`config.mk`:
```
export PLATFORM = asap7
export DESIGN_NAME = mac_seg_rx_deframer
export DESIGN_NICKNAME = d
export VERILOG_FILES = /design/src/rtl/mac_seg_rx_deframer.sv
export SDC_FILE = /design/constraint.sdc
export NUM_CORES = 1
export LEC_CHECK = 0
export ABC_AREA = 1
export BUFFER_PORTS_ARGS = -buffer_cell BUFx2_ASAP7_75t_R
export CAP_MARGIN = 20
export CORE_MARGIN = 1
export CORE_UTILIZATION = 45
export CORNER = BC
export CTS_CLUSTER_SIZE = 40
export DETAILED_ROUTE_END_ITERATION = 8
export GPL_ROUTABILITY_DRIVEN = 0
export PLACE_DENSITY = 0.76
export SETUP_SLACK_MARGIN = 15.0
export SLEW_MARGIN = 30
export SYNTH_ARGS = -nofsm -noshare
export SYNTH_HDL_FRONTEND = slang
export SYNTH_SLANG_ARGS = --single-unit
```
`constraint.sdc`:
```
# times in ps, capacitances in fF
create_clock -name clk -period 900 [get_ports clk]
set_input_delay 135 -clock clk [delete_from_list [all_inputs] [get_ports clk]]
set_output_delay 135 -clock clk [all_outputs]
set_load 5 [all_outputs]
```
`src/rtl/mac_seg_rx_deframer.sv`:
```
// Intel MAC segmented RX stream to MFB deframer, one 8-byte MFB region per MAC segment.
// Define MAC_SEG_RX_STATS_EN to build the saturating STAT_* counters; otherwise they read 0.
module mac_seg_rx_deframer #(
    parameter int SEGMENTS      = 4,
    parameter int MAX_FRAME_LEN = 16383,
    parameter int LEN_WIDTH     = 16,
    parameter int CNT_WIDTH     = 32
) (
    input  logic                   clk,
    input  logic                   reset,
    input  logic [SEGMENTS*64-1:0] rx_mac_data,
    input  logic [SEGMENTS-1:0]    rx_mac_inframe,
    input  logic [SEGMENTS*3-1:0]  rx_mac_eop_empty,
    input  logic [SEGMENTS-1:0]    rx_mac_fcs_error,
    input  logic [SEGMENTS*2-1:0]  rx_mac_error,
    input  logic                   rx_mac_valid,
    output logic [SEGMENTS*64-1:0] tx_mfb_data,
    output logic [SEGMENTS-1:0]    tx_mfb_sof,
    output logic [SEGMENTS-1:0]    tx_mfb_eof,
    output logic [SEGMENTS*3-1:0]  tx_mfb_eof_pos,
    output logic [SEGMENTS-1:0]    tx_mfb_error,
    output logic                   tx_mfb_src_rdy,
    output logic [CNT_WIDTH-1:0]   stat_frames,
    output logic [CNT_WIDTH-1:0]   stat_err_frames,
    output logic [CNT_WIDTH-1:0]   stat_oversize
);

    typedef enum logic [1:0] {HUNT, IDLE, FRAME} state_t;

    localparam logic [31:0] MAX_LEN = MAX_FRAME_LEN;

    state_t                state, state_nxt;
    logic                  prev_inframe;
    logic                  prev;
    logic [LEN_WIDTH-1:0]  len, len_nxt, final_len;
    logic [LEN_WIDTH:0]    len_ext;
    logic [SEGMENTS-1:0]   sof_c, eof_c, err_c, over_c;
    logic [SEGMENTS*3-1:0] eof_pos_c;
    logic                  emit_c;

    // The FSM walks all segments of the word in order within one cycle.
    always_comb begin
        // NOTE: every variable gets a default before the loop so no latch is inferred.
        state_nxt = state;
        len_nxt   = len;
        prev      = prev_inframe;
        sof_c     = '0;
        eof_c     = '0;
        err_c     = '0;
        over_c    = '0;
        eof_pos_c = '0;
        emit_c    = 1'b0;
        len_ext   = '0;
        final_len = '0;
        for (int i = 0; i < SEGMENTS; i++) begin
            unique case (state_nxt)
                HUNT: begin
                    if (!rx_mac_inframe[i]) state_nxt = IDLE;
                end
                IDLE: begin
                    if (rx_mac_inframe[i] && !prev) begin
                        sof_c[i]  = 1'b1;
                        emit_c    = 1'b1;
                        len_nxt   = LEN_WIDTH'(8);
                        state_nxt = FRAME;
                    end
                end
                FRAME: begin
                    emit_c = 1'b1;
                    if (rx_mac_inframe[i]) begin
                        len_ext = {1'b0, len_nxt} + (LEN_WIDTH+1)'(8);
                        len_nxt = len_ext[LEN_WIDTH] ? {LEN_WIDTH{1'b1}} : len_ext[LEN_WIDTH-1:0];
                    end else begin
                        len_ext   = {1'b0, len_nxt} + (LEN_WIDTH+1)'(8)
                                  - (LEN_WIDTH+1)'(rx_mac_eop_empty[3*i +: 3]);
                        final_len = len_ext[LEN_WIDTH] ? {LEN_WIDTH{1'b1}} : len_ext[LEN_WIDTH-1:0];
                        over_c[i] = 32'(final_len) > MAX_LEN;
                        eof_c[i]  = 1'b1;
                        eof_pos_c[3*i +: 3] = 3'd7 - rx_mac_eop_empty[3*i +: 3];
                        err_c[i]  = rx_mac_fcs_error[i] | (|rx_mac_error[2*i +: 2]) | over_c[i];
                        state_nxt = IDLE;
                    end
                end
                default: state_nxt = HUNT;
            endcase
            prev = rx_mac_inframe[i];
        end
    end

    // Idle-bus words (valid low) leave all deframing context untouched.
    always_ff @(posedge clk or posedge reset) begin
        if (reset) begin
            state        <= HUNT;
            len          <= '0;
            prev_inframe <= 1'b1;
        end else if (rx_mac_valid) begin
            // NOTE: sequential state uses non-blocking assignments only.
            state        <= state_nxt;
            len          <= len_nxt;
            prev_inframe <= rx_mac_inframe[SEGMENTS-1];
        end
    end

    always_ff @(posedge clk or posedge reset) begin
        if (reset) begin
            tx_mfb_data    <= '0;
            tx_mfb_sof     <= '0;
            tx_mfb_eof     <= '0;
            tx_mfb_eof_pos <= '0;
            tx_mfb_error   <= '0;
            tx_mfb_src_rdy <= 1'b0;
        end else begin
            tx_mfb_data    <= rx_mac_data;
            tx_mfb_sof     <= rx_mac_valid ? sof_c : '0;
            tx_mfb_eof     <= rx_mac_valid ? eof_c : '0;
            tx_mfb_eof_pos <= rx_mac_valid ? eof_pos_c : '0;
            tx_mfb_error   <= rx_mac_valid ? err_c : '0;
            tx_mfb_src_rdy <= rx_mac_valid & emit_c;
        end
    end

`ifdef MAC_SEG_RX_STATS_EN
    localparam int CW = $clog2(SEGMENTS + 1);

    logic [CW-1:0] n_eof, n_err, n_over;

    function automatic logic [CNT_WIDTH-1:0] sat_add(input logic [CNT_WIDTH-1:0] a,
                                                     input logic [CW-1:0] b);
        logic [CNT_WIDTH:0] s;
        s = {1'b0, a} + (CNT_WIDTH+1)'(b);
        return s[CNT_WIDTH] ? {CNT_WIDTH{1'b1}} : s[CNT_WIDTH-1:0];
    endfunction

    // Several frames can end in one word, so counters step by a per-word count.
    always_comb begin
        n_eof  = '0;
        n_err  = '0;
        n_over = '0;
        for (int i = 0; i < SEGMENTS; i++) begin
            n_eof  = n_eof  + CW'(eof_c[i]);
            n_err  = n_err  + CW'(eof_c[i] & err_c[i]);
            n_over = n_over + CW'(eof_c[i] & over_c[i]);
        end
    end

    always_ff @(posedge clk or posedge reset) begin
        if (reset) begin
            stat_frames     <= '0;
            stat_err_frames <= '0;
            stat_oversize   <= '0;
        end else if (rx_mac_valid) begin
            stat_frames     <= sat_add(stat_frames, n_eof);
            stat_err_frames <= sat_add(stat_err_frames, n_err);
            stat_oversize   <= sat_add(stat_oversize, n_over);
        end
    end
`else
    assign stat_frames     = '0;
    assign stat_err_frames = '0;
    assign stat_oversize   = '0;
`endif

endmodule

```
# Word-level counts from Yosys, hierarchy flattened
# Index checks and enable logic that the tools add are counted.
# Widths: inputs -> output; s select.
dict set report totals {
  reg_bits 300
  latchBits 0
  ram_bits 0
  mem_bits_ro 0
  inputBits 287
  wordCells 137
  n_memories 0
}
dict set report classes {
  n_addsub 12
  mul 0
  div 0
  n_lt_le_gt_ge 4
  eq_ne 8
  n_shift 0
  mux 75
  bitwise_logic 9
  reduce_logical 20
}
# op n
set ops {}
lappend ops {{$mux 16} 16}
lappend ops {{$pmux 16 s2} 4}
lappend ops {{$add 16x4->17 const B} 4}
lappend ops {{$sub 17x3->17} 4}
lappend ops {{$gt 16x14->1 const B} 4}
lappend ops {{$mux 1} 27}
lappend ops {{$mux 3} 8}
lappend ops {{$mux 2} 8}
lappend ops {{$pmux 2 s2} 4}
lappend ops {{$reduce_or 2->1} 8}
lappend ops {{$mux 12} 1}
lappend ops {{$mux 4} 3}
lappend ops {{$sub 3x3->3 const A} 4}
lappend ops {{$eq 2x1->1 const B} 4}
lappend ops {{$eq 2x2->1 const B} 4}
lappend ops {{$logic_not 2->1} 4}
lappend ops {{$or 1x1->1} 8}
lappend ops {{$pmux 1 s2} 4}
lappend ops {{$logic_and 1x1->1} 4}
lappend ops {{$logic_not 1->1} 4}
lappend ops {{$and 1x1->1} 1}

# Depth between registers and ports, before layout
# Gate-level depths: netlist (run 1).
dict set report logic_depth {
  word_depth 20
  ltp_mapped 29
  depth_no_buf 28
}

# Worst setup path after synthesis (run 1)
# No wires, ideal clock.
dict set report synth_timing {
  kind {input port to flip-flop}
  start {input rx_mac_inframe[0]}
  end {register len[13]}
  setup_time_ps 15.1
  arrival_ps 561.7
  required_time_ps 884.9
  path_slack_ps 323.2
  path_stages 23
  path_buffers 2
  cell_sequence {BUFx6f > AND2x2 > NAND2x2 > NAND2x2 > BUFx6f > NOR2x1 > AOI21x1 > NAND2x1 > NAND2x2 > INVx1 > NAND3x1 > OAI21x1 > NOR2x1 > NOR2x2 > NAND3x2 > NOR3x2 > OAI21x1 > INVx3 > NAND3x2 > NOR3x1 > XOR2x2 > OAI21x1 > NAND2x1}
}
dict set report synth_between {
  elab_chain_len 15
  elab_cells_between_ends 40
  cone_classes {add/sub: 3; eq/ne: 6; mux: 24; reduce/logical: 7}
}
# element line
set synth_lines {}
lappend synth_lines {{start: declaration} 12} ;# input logic [SEGMENTS-1:0] rx_mac_inframe,
lappend synth_lines {{$logic_and 1x1->1} 61} ;# if (rx_mac_inframe[i] && !prev) begin
lappend synth_lines {{$mux 16} 61}
lappend synth_lines {{$pmux 16 s2} 56} ;# unique case (state_nxt)
lappend synth_lines {{$add 16x4->17} 71} ;# len_ext = {1'b0, len_nxt} + (LEN_WIDTH+1)'(8);
lappend synth_lines {{$mux 16} 72} ;# len_nxt = len_ext[LEN_WIDTH] ? {LEN_WIDTH{1'b1}} : len_ext[LEN_WIDTH-1:0];
lappend synth_lines {{$mux 16} 70} ;# if (rx_mac_inframe[i]) begin
lappend synth_lines {{$pmux 16 s2} 56}
lappend synth_lines {{$add 16x4->17} 71}
lappend synth_lines {{$mux 16} 72}
lappend synth_lines {{$mux 16} 70}
lappend synth_lines {{$pmux 16 s2} 56}
lappend synth_lines {{$add 16x4->17} 71}
lappend synth_lines {{$mux 16} 72}
lappend synth_lines {{$mux 16} 70}
lappend synth_lines {{$pmux 16 s2 *} 56}
lappend synth_lines {{end signal: assignment} 99} ;# len <= len_nxt;
lappend synth_lines {{end: declaration} 35} ;# logic [LEN_WIDTH-1:0] len, len_nxt, final_len;
# Mark *: on every way between the ends. The rest lies on a longest branch, timed or not.
# A chain may end at the register's enable or synchronous reset.

# Worst setup path in the final report (run 1)
dict set report layout_timing {
  start {input rx_mac_inframe[0]}
  end {register len[6]}
}
# The elaborated chain is that of the path after synthesis.

==> flow_summary.yaml, run 1 <==
yosys:
  postSynthRegisterBits: 300
  syn_area_per_cell_sq_um: 0.1475
  ys_seq_area_share_pct: 56.33
  yosysMostFrequentCell: "INVx1"
  ys_top_cells_by_area: "DFFASRHQNx1 56%, INVx1 8.3%, NOR2x1 5.5%, OAI21x1 3.9%, NAND2x1 3.8%"
  synthFlopType: "DFFASRHQNx1"
  yosysUniqueCellTypes: 38
  synth_cells: 1369
  syn_area_sq_um: 201.9
  yosys.area.top_type: "DFFASRHQNx1"
  async_flop_share_pct: 100.0
  yosysWarnings: 1
  yosys.area.top_type_share_pct: 56.33
  synthTopCellsByCount: "384 x INVx1, 300 x DFFASRHQNx1, 128 x NOR2x1"
detailed_routing:
  m4_length_mm: 1.166
  drc: 0
  vias_per_cell: 6.324
  wl_m2_mm: 1.724
  wl_per_cell_um: 2.565
  dr.pass1.iters: 4
  drtIter0Drc: 366
  vias: 15380
  route.antenna.remaining_nets: 0
  m3_length_mm: 2.821
  routed_wl_mm: 6.239
power_and_ir_drop:
  fin_total_pwr_uw: 1186
  p_leak_uw: 0.1155
  p_per_area_mw_per_mm2: 4459
  ir_worst_vdd_mv: 2.207
global_routing:
  grt_max_degree: 137
  grt_pass1_wl_mm: 8.704
  overflow: 0
  track_usage_pct: 13.55
  grt_pass1_vias: 13840
sta:
  fin_crit_ps: 652.0
  rsz0062_at_grt: "false"
  setup_viol: 0
  setup_tns_ps: 0
  finalMaxSlewViolations: 0
  hold_viol: 0
  timing.final.ws_setup_ps: 248.0
  finClkSkew_ps: 4.927
  fmax_mhz: 1534
  slew_headroom_pct: 40.56
  fin_crit_sh_pct: 72.44
  worst_pin_slew_ps: 190.2
clock_network:
  cts_setup_buffers: 0
  cts_tree: "done"
  root_buffer: "BUFx4"
  cts_resized: 0
  cts_buffer_depth: 3
  cts_buffers: 35
  clock_latency_ps: 73
  cts.sinks: 300
  cts_hold_buf: 0
  h-tree-depth: 2
  clk_pin_slew_ps: 12
place:
  io_buffers: 567
  hpwlAfterDp_mm: 5.302
  pre_cts_ws_ps: 188.0
  placed_cells: 2372
setup_path:
  critPathCaptureType: "register"
  start_kind: "input pin"
  worst_ep_arrival_time_ps: 713
  cp_common_cell: "NOR2x1"
  cp_max_fo: 18
  worstPathCellList: "BUFx2 > NAND3x1 > NAND2x2 > AND2x2 > NOR2x1 > NOR2x1 > NOR2x1 > INVx1 > NOR2x1 > AOI21x1 > NAND2x1 > NAND2x1 > NOR2x1 > NAND3x2 > OAI21x1 > INVx2 > AOI22x1"
  critPathMaxStageDelay_ps: 77
  cpMaxStageDelayCell: "NOR2x1"
  worstPathRequired_ps: 961
  crit_type: "in2reg"
status:
  status: "completed"
min_path:
  hold_class: "reg2reg"
run:
  max-cap-violations: 0
die:
  ios: 664
  coreArea_sq_um: 444.7
  initial_core_util_pct: 45.40
  die_h_um: 23.18
  die_w_um: 23.18
  dieArea_sq_um: 537.3
  fp-row-count: 78
cells_and_area:
  area_growth_pct: 31.73
  finish.net_count: 2542
  n_antenna_cell: 0
  drive_gt1_share_pct: 32.91
  finalNonFillerCells: 2432
[flip-flops by register name, indices dropped and copies added (netlist names)]
signal          cells
tx_mfb_eof_pos     12
tx_mfb_eof          4
prev_inframe        1
len                16
tx_mfb_src_rdy      1
state               2
tx_mfb_error        4
tx_mfb_sof          4
tx_mfb_data       256
[final timing paths]
kind	end	cells past startpoint	start	slack, ps
max	len[6]	17	rx_mac_inframe[0]	248
min	state[1]	1	state[1]	46
max reg2reg	len[6]	16	state[0]	257
min reg2reg	state[1]	1	state[1]	46
max in group asynchronous	tx_mfb_data[2]	4	reset	686
min in group asynchronous	tx_mfb_data[189]	2	reset	68
[metal layers]
metal  track usage (%)  up-vias  share of wire (%)
M7                   0        -                  0
M3               26.12     1532                 45
M6                   0        0              0.048
M5               5.777        2                8.4
M1                   -     5301                  -
M2               27.90     8037                 28
M4               7.513      508                 19
[cells by family (layout without fill, tap and decap cells)]
group / after synthesis / after routing / synth area share [%]
adder cells (fa/ha/maj): 3 / 3 / 0.1950
AO/OA/AOI/OAI: 201 / 201 / 11.61
buffers and inverters: 509 / 1022 / 13.09
AND/OR/NAND/NOR: 343 / 343 / 17.85
XOR/XNOR: 11 / 11 / 0.8739
other: 2 / 396 / 0.04333
flip-flops: 300 / 300 / 56.33
[cell type report]
class / instances / area [sq um]
Clock buffer: 54 / 8.661
Clock inverter: 4 / 0.3645
Fill cell: 2230 / 178.7
Inverter: 393 / 17.45
Multi-Input combinational cell: 558 / 61.64
Sequential cell: 300 / 113.7
Tap cell: 156 / 4.549
Tie cell: 396 / 17.32
Timing Repair Buffer: 571 / 42.21
[per-stage QoR]
stage	util, %	area [sq um]	hold slack, ps
after global placement	57.63	256.3	45.51
after floorplan	-	219.1	42.43
final	59.80	265.9	46.17
after detailed placement	57.63	256.3	45.50
after global routing	59.80	265.9	48.70
after CTS	59.66	265.3	46.08
[worst max-delay path, delay by kind of cell]
| kind | cells | cell delay [ps] |
|---|---|---|
| AOI/OAI and AO/OA | 3 | 42 |
| buffers and inverters | 3 | 104 |
| and+or+nand+nor | 11 | 415 |
[power breakdown]
group | internal (uW) | switching [uW]
Combinational | 105 | 218
Clock | 248 | 179
Sequential | 417 | 18.4
Total | 770 | 416
[cell usage in the layout, fill, tap and decap left out, types with 6 or more instances in the layout]
cell type / instances
BUFx2: 578
NAND2x2: 21
AOI22x1: 16
NAND2x1: 88
NOR3x2: 6
AND2x2: 34
AND3x1: 15
NOR2x1: 128
DFFASRHQNx1: 300
INVx2: 7
AOI21x1: 65
NAND3x1: 17
OA21x2: 12
TIEHIx1: 300
AO21x1: 20
NOR3x1: 8
XOR2x2: 11
INVx1: 383
BUFx8: 33
TIELOx1: 96
NOR2x2: 10
OAI21x1: 68
AO32x1: 6
No activity file was read; power rests on OpenSTA's default activity.
==> run 2: changes to the inputs <==
--- a/config.mk
+++ b/config.mk
@@ -14,7 +14,7 @@
 export CTS_CLUSTER_SIZE = 40
 export DETAILED_ROUTE_END_ITERATION = 8
 export GPL_ROUTABILITY_DRIVEN = 0
-export PLACE_DENSITY = 0.76
+export PLACE_DENSITY = 0.74
 export SETUP_SLACK_MARGIN = 15.0
 export SLEW_MARGIN = 30
 export SYNTH_ARGS = -nofsm -noshare
==> constraint.sdc (replaced) <==
# times in ps, capacitances in fF
create_clock -name clk -period 640 [get_ports clk]
set_input_delay 96 -clock clk [delete_from_list [all_inputs] [get_ports clk]]
set_output_delay 96 -clock clk [all_outputs]
set_load 5 [all_outputs]
==> run 2 against run 1 <==
Effect of this change: via count shrank 1.0%; core utilization grew 0.16 points; clock power grew 49%; sequential share of layout area shrank 0.11 points; routed wire length grew 0.59%; critical path depth grew 5; global-route usage grew 0.15 points; sequential cell count is the same; die area is the same; sequential power grew 41%; final area grew 0.27%; critical path type is now reg2reg; largest power group is now the clock network.
==> flow_summary.yaml, run 2 (synthesis gave the netlist of run 1 again) <==
sta:
  fin_crit_sh_pct: 89.42
  fmax_mhz: 1747
  slew_headroom_pct: 21.78
  setup_tns_ps: 0
  fin_crit_ps: 572.3
  finalMaxSlewViolations: 0
  worst_pin_slew_ps: 250.3
  rsz0062_at_grt: "false"
  finClkSkew_ps: 6.873
  setup_viol: 0
  hold_viol: 0
die:
  die_h_um: 23.18
  coreArea_sq_um: 444.7
  fp-row-count: 78
  die_w_um: 23.18
  initial_core_util_pct: 45.40
  dieArea_sq_um: 537.3
  ios: 664
min_path:
  hold_class: "in2reg"
  holdPathStages: 1
cells_and_area:
  drive_gt1_share_pct: 33.11
  regMostFlops: "tx_mfb_data"
  finish.net_count: 2545
  final_cell_mix: "577 x BUFx2, 383 x INVx1, 300 x DFFASRHQNx1, 300 x TIEHIx1, 128 x NOR2x1"
  finalNonFillerCells: 2439
  area_growth_pct: 32.08
  final_common_cell: "BUFx2"
  n_antenna_cell: 0
  reg_top3: "tx_mfb_data (256), len (16), tx_mfb_eof_pos (12)"
  utilization_pct: 59.96
  largest_reg_flops: 256
global_routing:
  track_usage_pct: 13.70
  grt_max_degree: 110
  grt_pass1_wl_mm: 8.799
  grt_pass1_vias: 13980
  overflow: 0
detailed_routing:
  dr.pass1.iters: 4
  wl_per_cell_um: 2.573
  vias: 15230
  routed_wl_mm: 6.276
  vias_per_cell: 6.243
  drc: 0
  route.antenna.remaining_nets: 0
  m4_length_mm: 1.254
  drtIter0Drc: 344
  wl_m2_mm: 1.665
  m3_length_mm: 2.769
clock_network:
  cts_buffer_depth: 3
  cts_hold_buf: 0
  root_buffer: "BUFx4"
  cts_tree: "done"
  h-tree-depth: 2
  cts.sinks: 300
  cts_resized: 0
  cts_setup_buffers: 0
  clock_latency_ps: 75
  clk_pin_slew_ps: 13
  cts_buffers: 36
setup_path:
  crit_type: "reg2reg"
  cp_max_fo: 18
  worst_r2r_path_depth: 22
  critPathCaptureType: "register"
  worst_ep_arrival_time_ps: 633
  worstPathRequired_ps: 701
  start_kind: "register"
status:
  status: "completed"
place:
  io_buffers: 567
  placed_cells: 2376
  hpwlAfterDp_mm: 5.360
power_and_ir_drop:
  p_per_area_mw_per_mm2: 6394
  ir_worst_vdd_mv: 2.970
  p_leak_uw: 0.1159
run:
  max-cap-violations: 0
## run 2: path summary, 6_finish.rpt
kind                            slack, ps          endpoint       startpoint
worst min-delay path                   19   tx_mfb_data[61]  rx_mac_data[61]
worst max register to register         68            len[8]         state[0]
worst min register to register         45          state[1]         state[1]
worst max-delay path                   68            len[8]         state[0]
min in group asynchronous              27  tx_mfb_data[169]            reset
max in group asynchronous             418  tx_mfb_data[156]            reset
## run 2: routing by layer
layer,track usage [%],vias to the layer above,share of wire (%)
M6,0,0,0
M7,0,-,0
M5,6.595,0,9.3
M2,26.69,7934,27
M4,9.234,513,20
M1,-,5310,-
M3,25.80,1469,44
## run 2: layout make-up
class                      count  area, sq um
clock buffer                  59        9.433
clock inverter                 4       0.5978
fill                        2284        178.0
tie                          396        17.32
tap                          156        4.549
timing repair buffer         573        41.92
sequential                   300        113.7
multi-input combinational    558        61.64
inverter                     393        17.45
## run 2: critical path, stage by stage (launching register included)
cell and delay [ps]:
DFFASRHQNx1 64, NAND2x2 30, NOR2x2 39, NAND2x1 22, OAI21x1 18, INVx1 12, OAI21x1 14, NAND2x2 18
NOR2x2 25, NAND2x2 36, INVx5 16, NAND2x2 21, NAND2x2 15, INVx2 11, NOR3x2 24, NAND3x2 40
NAND2x1 15, NAND2x1 23, NOR3x2 18, NAND3x2 20, OAI21x1 15, INVx2 32, AOI22x1 13
## run 2: power breakdown
part           leakage (uW)  internal, uW  switching, uW
Sequential           0.0352           587           25.9
Combinational        0.0722           146            308
Clock               0.00843           379            258
## run 2: stage by stage
step	power (uW)	setup WS, ps	instance area [sq um]	hold WS [ps]
final	1705	67.69	266.6	19.28
after global routing	1752	45.96	266.6	12.41
after CTS	1707	79.70	266.6	15.19
after global placement	1072	55.35	256.6	45.20
after floorplan	979.7	102.2	219.1	42.43
after detailed placement	1075	45.20	256.6	44.61
==> run 3: changes to the inputs <==
==> constraint.sdc (replaced) <==
# times in ps, capacitances in fF
create_clock -name clk -period 590 [get_ports clk]
set_input_delay 118 -clock clk [delete_from_list [all_inputs] [get_ports clk]]
set_output_delay 118 -clock clk [all_outputs]
set_load 5 [all_outputs]
==> run 3 against run 2 <==
Effect of this change: die area is the same; worst setup slack lost 32 ps; power grew 8.4%; critical path depth is 1 lower; combinational power increased by 12%; via count grew 0.49%; sequential cell count did not move; final cell count grew 1.1%; routed wire length is 0.54% lower; sequential power rose by 7.8%; largest power group unchanged.
==> flow_summary.yaml, run 3 (synthesis gave the netlist of run 1 again) <==
sta:
  rsz0062_at_grt: "false"
  fin_crit_ps: 553.9
  finClkSkew_ps: 5.940
  hold_viol: 0
  fin_crit_sh_pct: 93.89
  setup_tns_ps: 0
  worst_pin_slew_ps: 141.1
  slew_headroom_pct: 55.91
  setup_viol: 0
  hold_slack_ps: 41.21
  finalMaxSlewViolations: 0
  fmax_mhz: 1805
clock_network:
  cts.sinks: 300
  cts_tree: "done"
  h-tree-depth: 2
  cts_buffers: 35
  cts_hold_buf: 0
  clock_latency_ps: 74
  cts_buffer_depth: 3
  clk_pin_slew_ps: 13
  root_buffer: "BUFx4"
power_and_ir_drop:
  clkPwrFrac_pct: 36.8
  pwr-share-seq_pct: 35.8
  p_comb_share_pct: 27.5
  p_per_area_mw_per_mm2: 6862
  swShare_pct: 34.41
  internal_power_uw: 1212
  ir_worst_vdd_mv: 3.224
  switchingPower_uw: 636.0
  p_leak_uw: 0.1188
cells_and_area:
  nFillCells: 2293
  drive_gt1_share_pct: 33.94
  final_cell_mix: "582 x BUFx2, 383 x INVx1, 300 x DFFASRHQNx1, 300 x TIEHIx1, 128 x NOR2x1"
  largest_reg_flops: 256
  regMostFlops: "tx_mfb_data"
  area_growth_pct: 33.42
  final_common_cell: "BUFx2"
  finish.net_count: 2571
  reg_top3: "tx_mfb_data (256), len (16), tx_mfb_eof_pos (12)"
  n_antenna_cell: 0
  design_area_sq_um: 269.4
detailed_routing:
  route.antenna.remaining_nets: 0
  dr.pass1.iters: 4
  vias_per_cell: 6.204
  vias: 15300
  routed_wl_mm: 6.242
  drc: 0
  drtIter0Drc: 416
  wl_per_cell_um: 2.531
setup_path:
  worst_ep_arrival_time_ps: 610
  critPathCaptureType: "register"
  cp_max_fo: 11
  crit_type: "reg2reg"
  start_kind: "register"
  worstPathRequired_ps: 646
place:
  hpwlAfterDp_mm: 5.347
  placed_area_sq_um: 258.6
  io_buffers: 567
global_routing:
  grt_pass1_wl_mm: 8.822
  track_usage_pct: 13.65
  overflow: 0
  grt_pass1_vias: 13990
  grt_max_degree: 110
die:
  die_h_um: 23.18
  dieArea_sq_um: 537.3
  initial_core_util_pct: 45.40
  ios: 664
  coreArea_sq_um: 444.7
  die_w_um: 23.18
  fp-row-count: 78
status:
  status: "completed"
run:
  max-cap-violations: 0
min_path:
  hold_class: "in2reg"
[run 3: cell count changes in the layout (fill, tap and decap cells not counted), sizes merged]
cell,before,now
BUF,632,661
CKINVDC,1,0
INV,396,395
[run 3: per-layer routing]
| metal | vias up | wire (um) | global-route usage [%] |
|---|---|---|---|
| M1 | 5362 | - | - |
| M2 | 7983 | 1729 | 27.41 |
| M3 | 1433 | 2722 | 25.54 |
| M4 | 522 | 1217 | 8.750 |
| M5 | 0 | 572 | 6.385 |
| M6 | 0 | 0 | 0 |
| M7 | - | 0 | 0 |
[run 3: power groups by stage]
stage / Sequential [uW] / Combinational [uW] / Clock [uW]
detailed placement: 675 / 499 / 0
global route: 663 / 528 / 709
finish: 661 / 508 / 679
CTS: 663 / 500 / 683
global placement: 674 / 497 / 0
floorplan: 671 / 391 / 0
[run 3: stage by stage]
| step | power (uW) | cells | worst slack [ps] | util [%] |
|---|---|---|---|---|
| after global placement | 1171 | 2398 | 7.979 | 58.15 |
| final | 1848 | 2466 | 36.05 | 60.57 |
| after floorplan | 1063 | 1763 | 30.24 | - |
| after detailed placement | 1174 | 2398 | 1.130 | 58.15 |
| after CTS | 1846 | 2461 | 42.53 | 60.33 |
| after global routing | 1900 | 2466 | 15.38 | 60.57 |
[run 3: worst max-delay path: stages, from the launching register on]
cell and delay, ps:
DFFASRHQNx1 59, INVx1 28, NAND2x1 32, NOR2x1 24
NAND3x2 25, NOR2x1 30, AOI21x1 17, NOR2x1 10
NAND2x1 28, NOR2x2 23, AOI21x1 13, OAI21x1 16
NAND2x2 22, NOR3x2 26, NAND3x1 27, NAND2x1 14
OAI21x1 26, AND3x1 31, NAND2x1 10, OAI21x1 17
INVx2 26, AOI22x1 18
[run 3: area by class of cell]
type | count | area, sq um | area share (%)
repair buffers | 600 | 44.86 | 16.66
flip-flops and latches | 300 | 113.7 | 42.22
clock inverters | 2 | 0.1895 | 0.07037
clock buffers | 61 | 9.477 | 3.518
well taps | 156 | 4.549 | 1.689
tie cells | 396 | 17.32 | 6.431
inverters | 393 | 17.45 | 6.479
multi-input cells | 558 | 61.78 | 22.93
[run 3: final timing paths]
kind / start / to / slack, ps / cells after the start
max: len[5] / len[7] / 36 / 21
min: rx_mac_data[17] / tx_mfb_data[17] / 41 / 1
max reg2reg: len[5] / len[7] / 36 / 21
min reg2reg: state[1] / state[1] / 46 / 1
max in group asynchronous: reset / tx_mfb_data[250] / 387 / 5
min in group asynchronous: reset / tx_mfb_data[169] / 48 / 2
[run 3: timing repair]
action,in CTS,in global routing
setup buffers,0,3
resized for setup,0,1
endpoints found under the setup margin,0,7
endpoints found under the hold margin,0,0
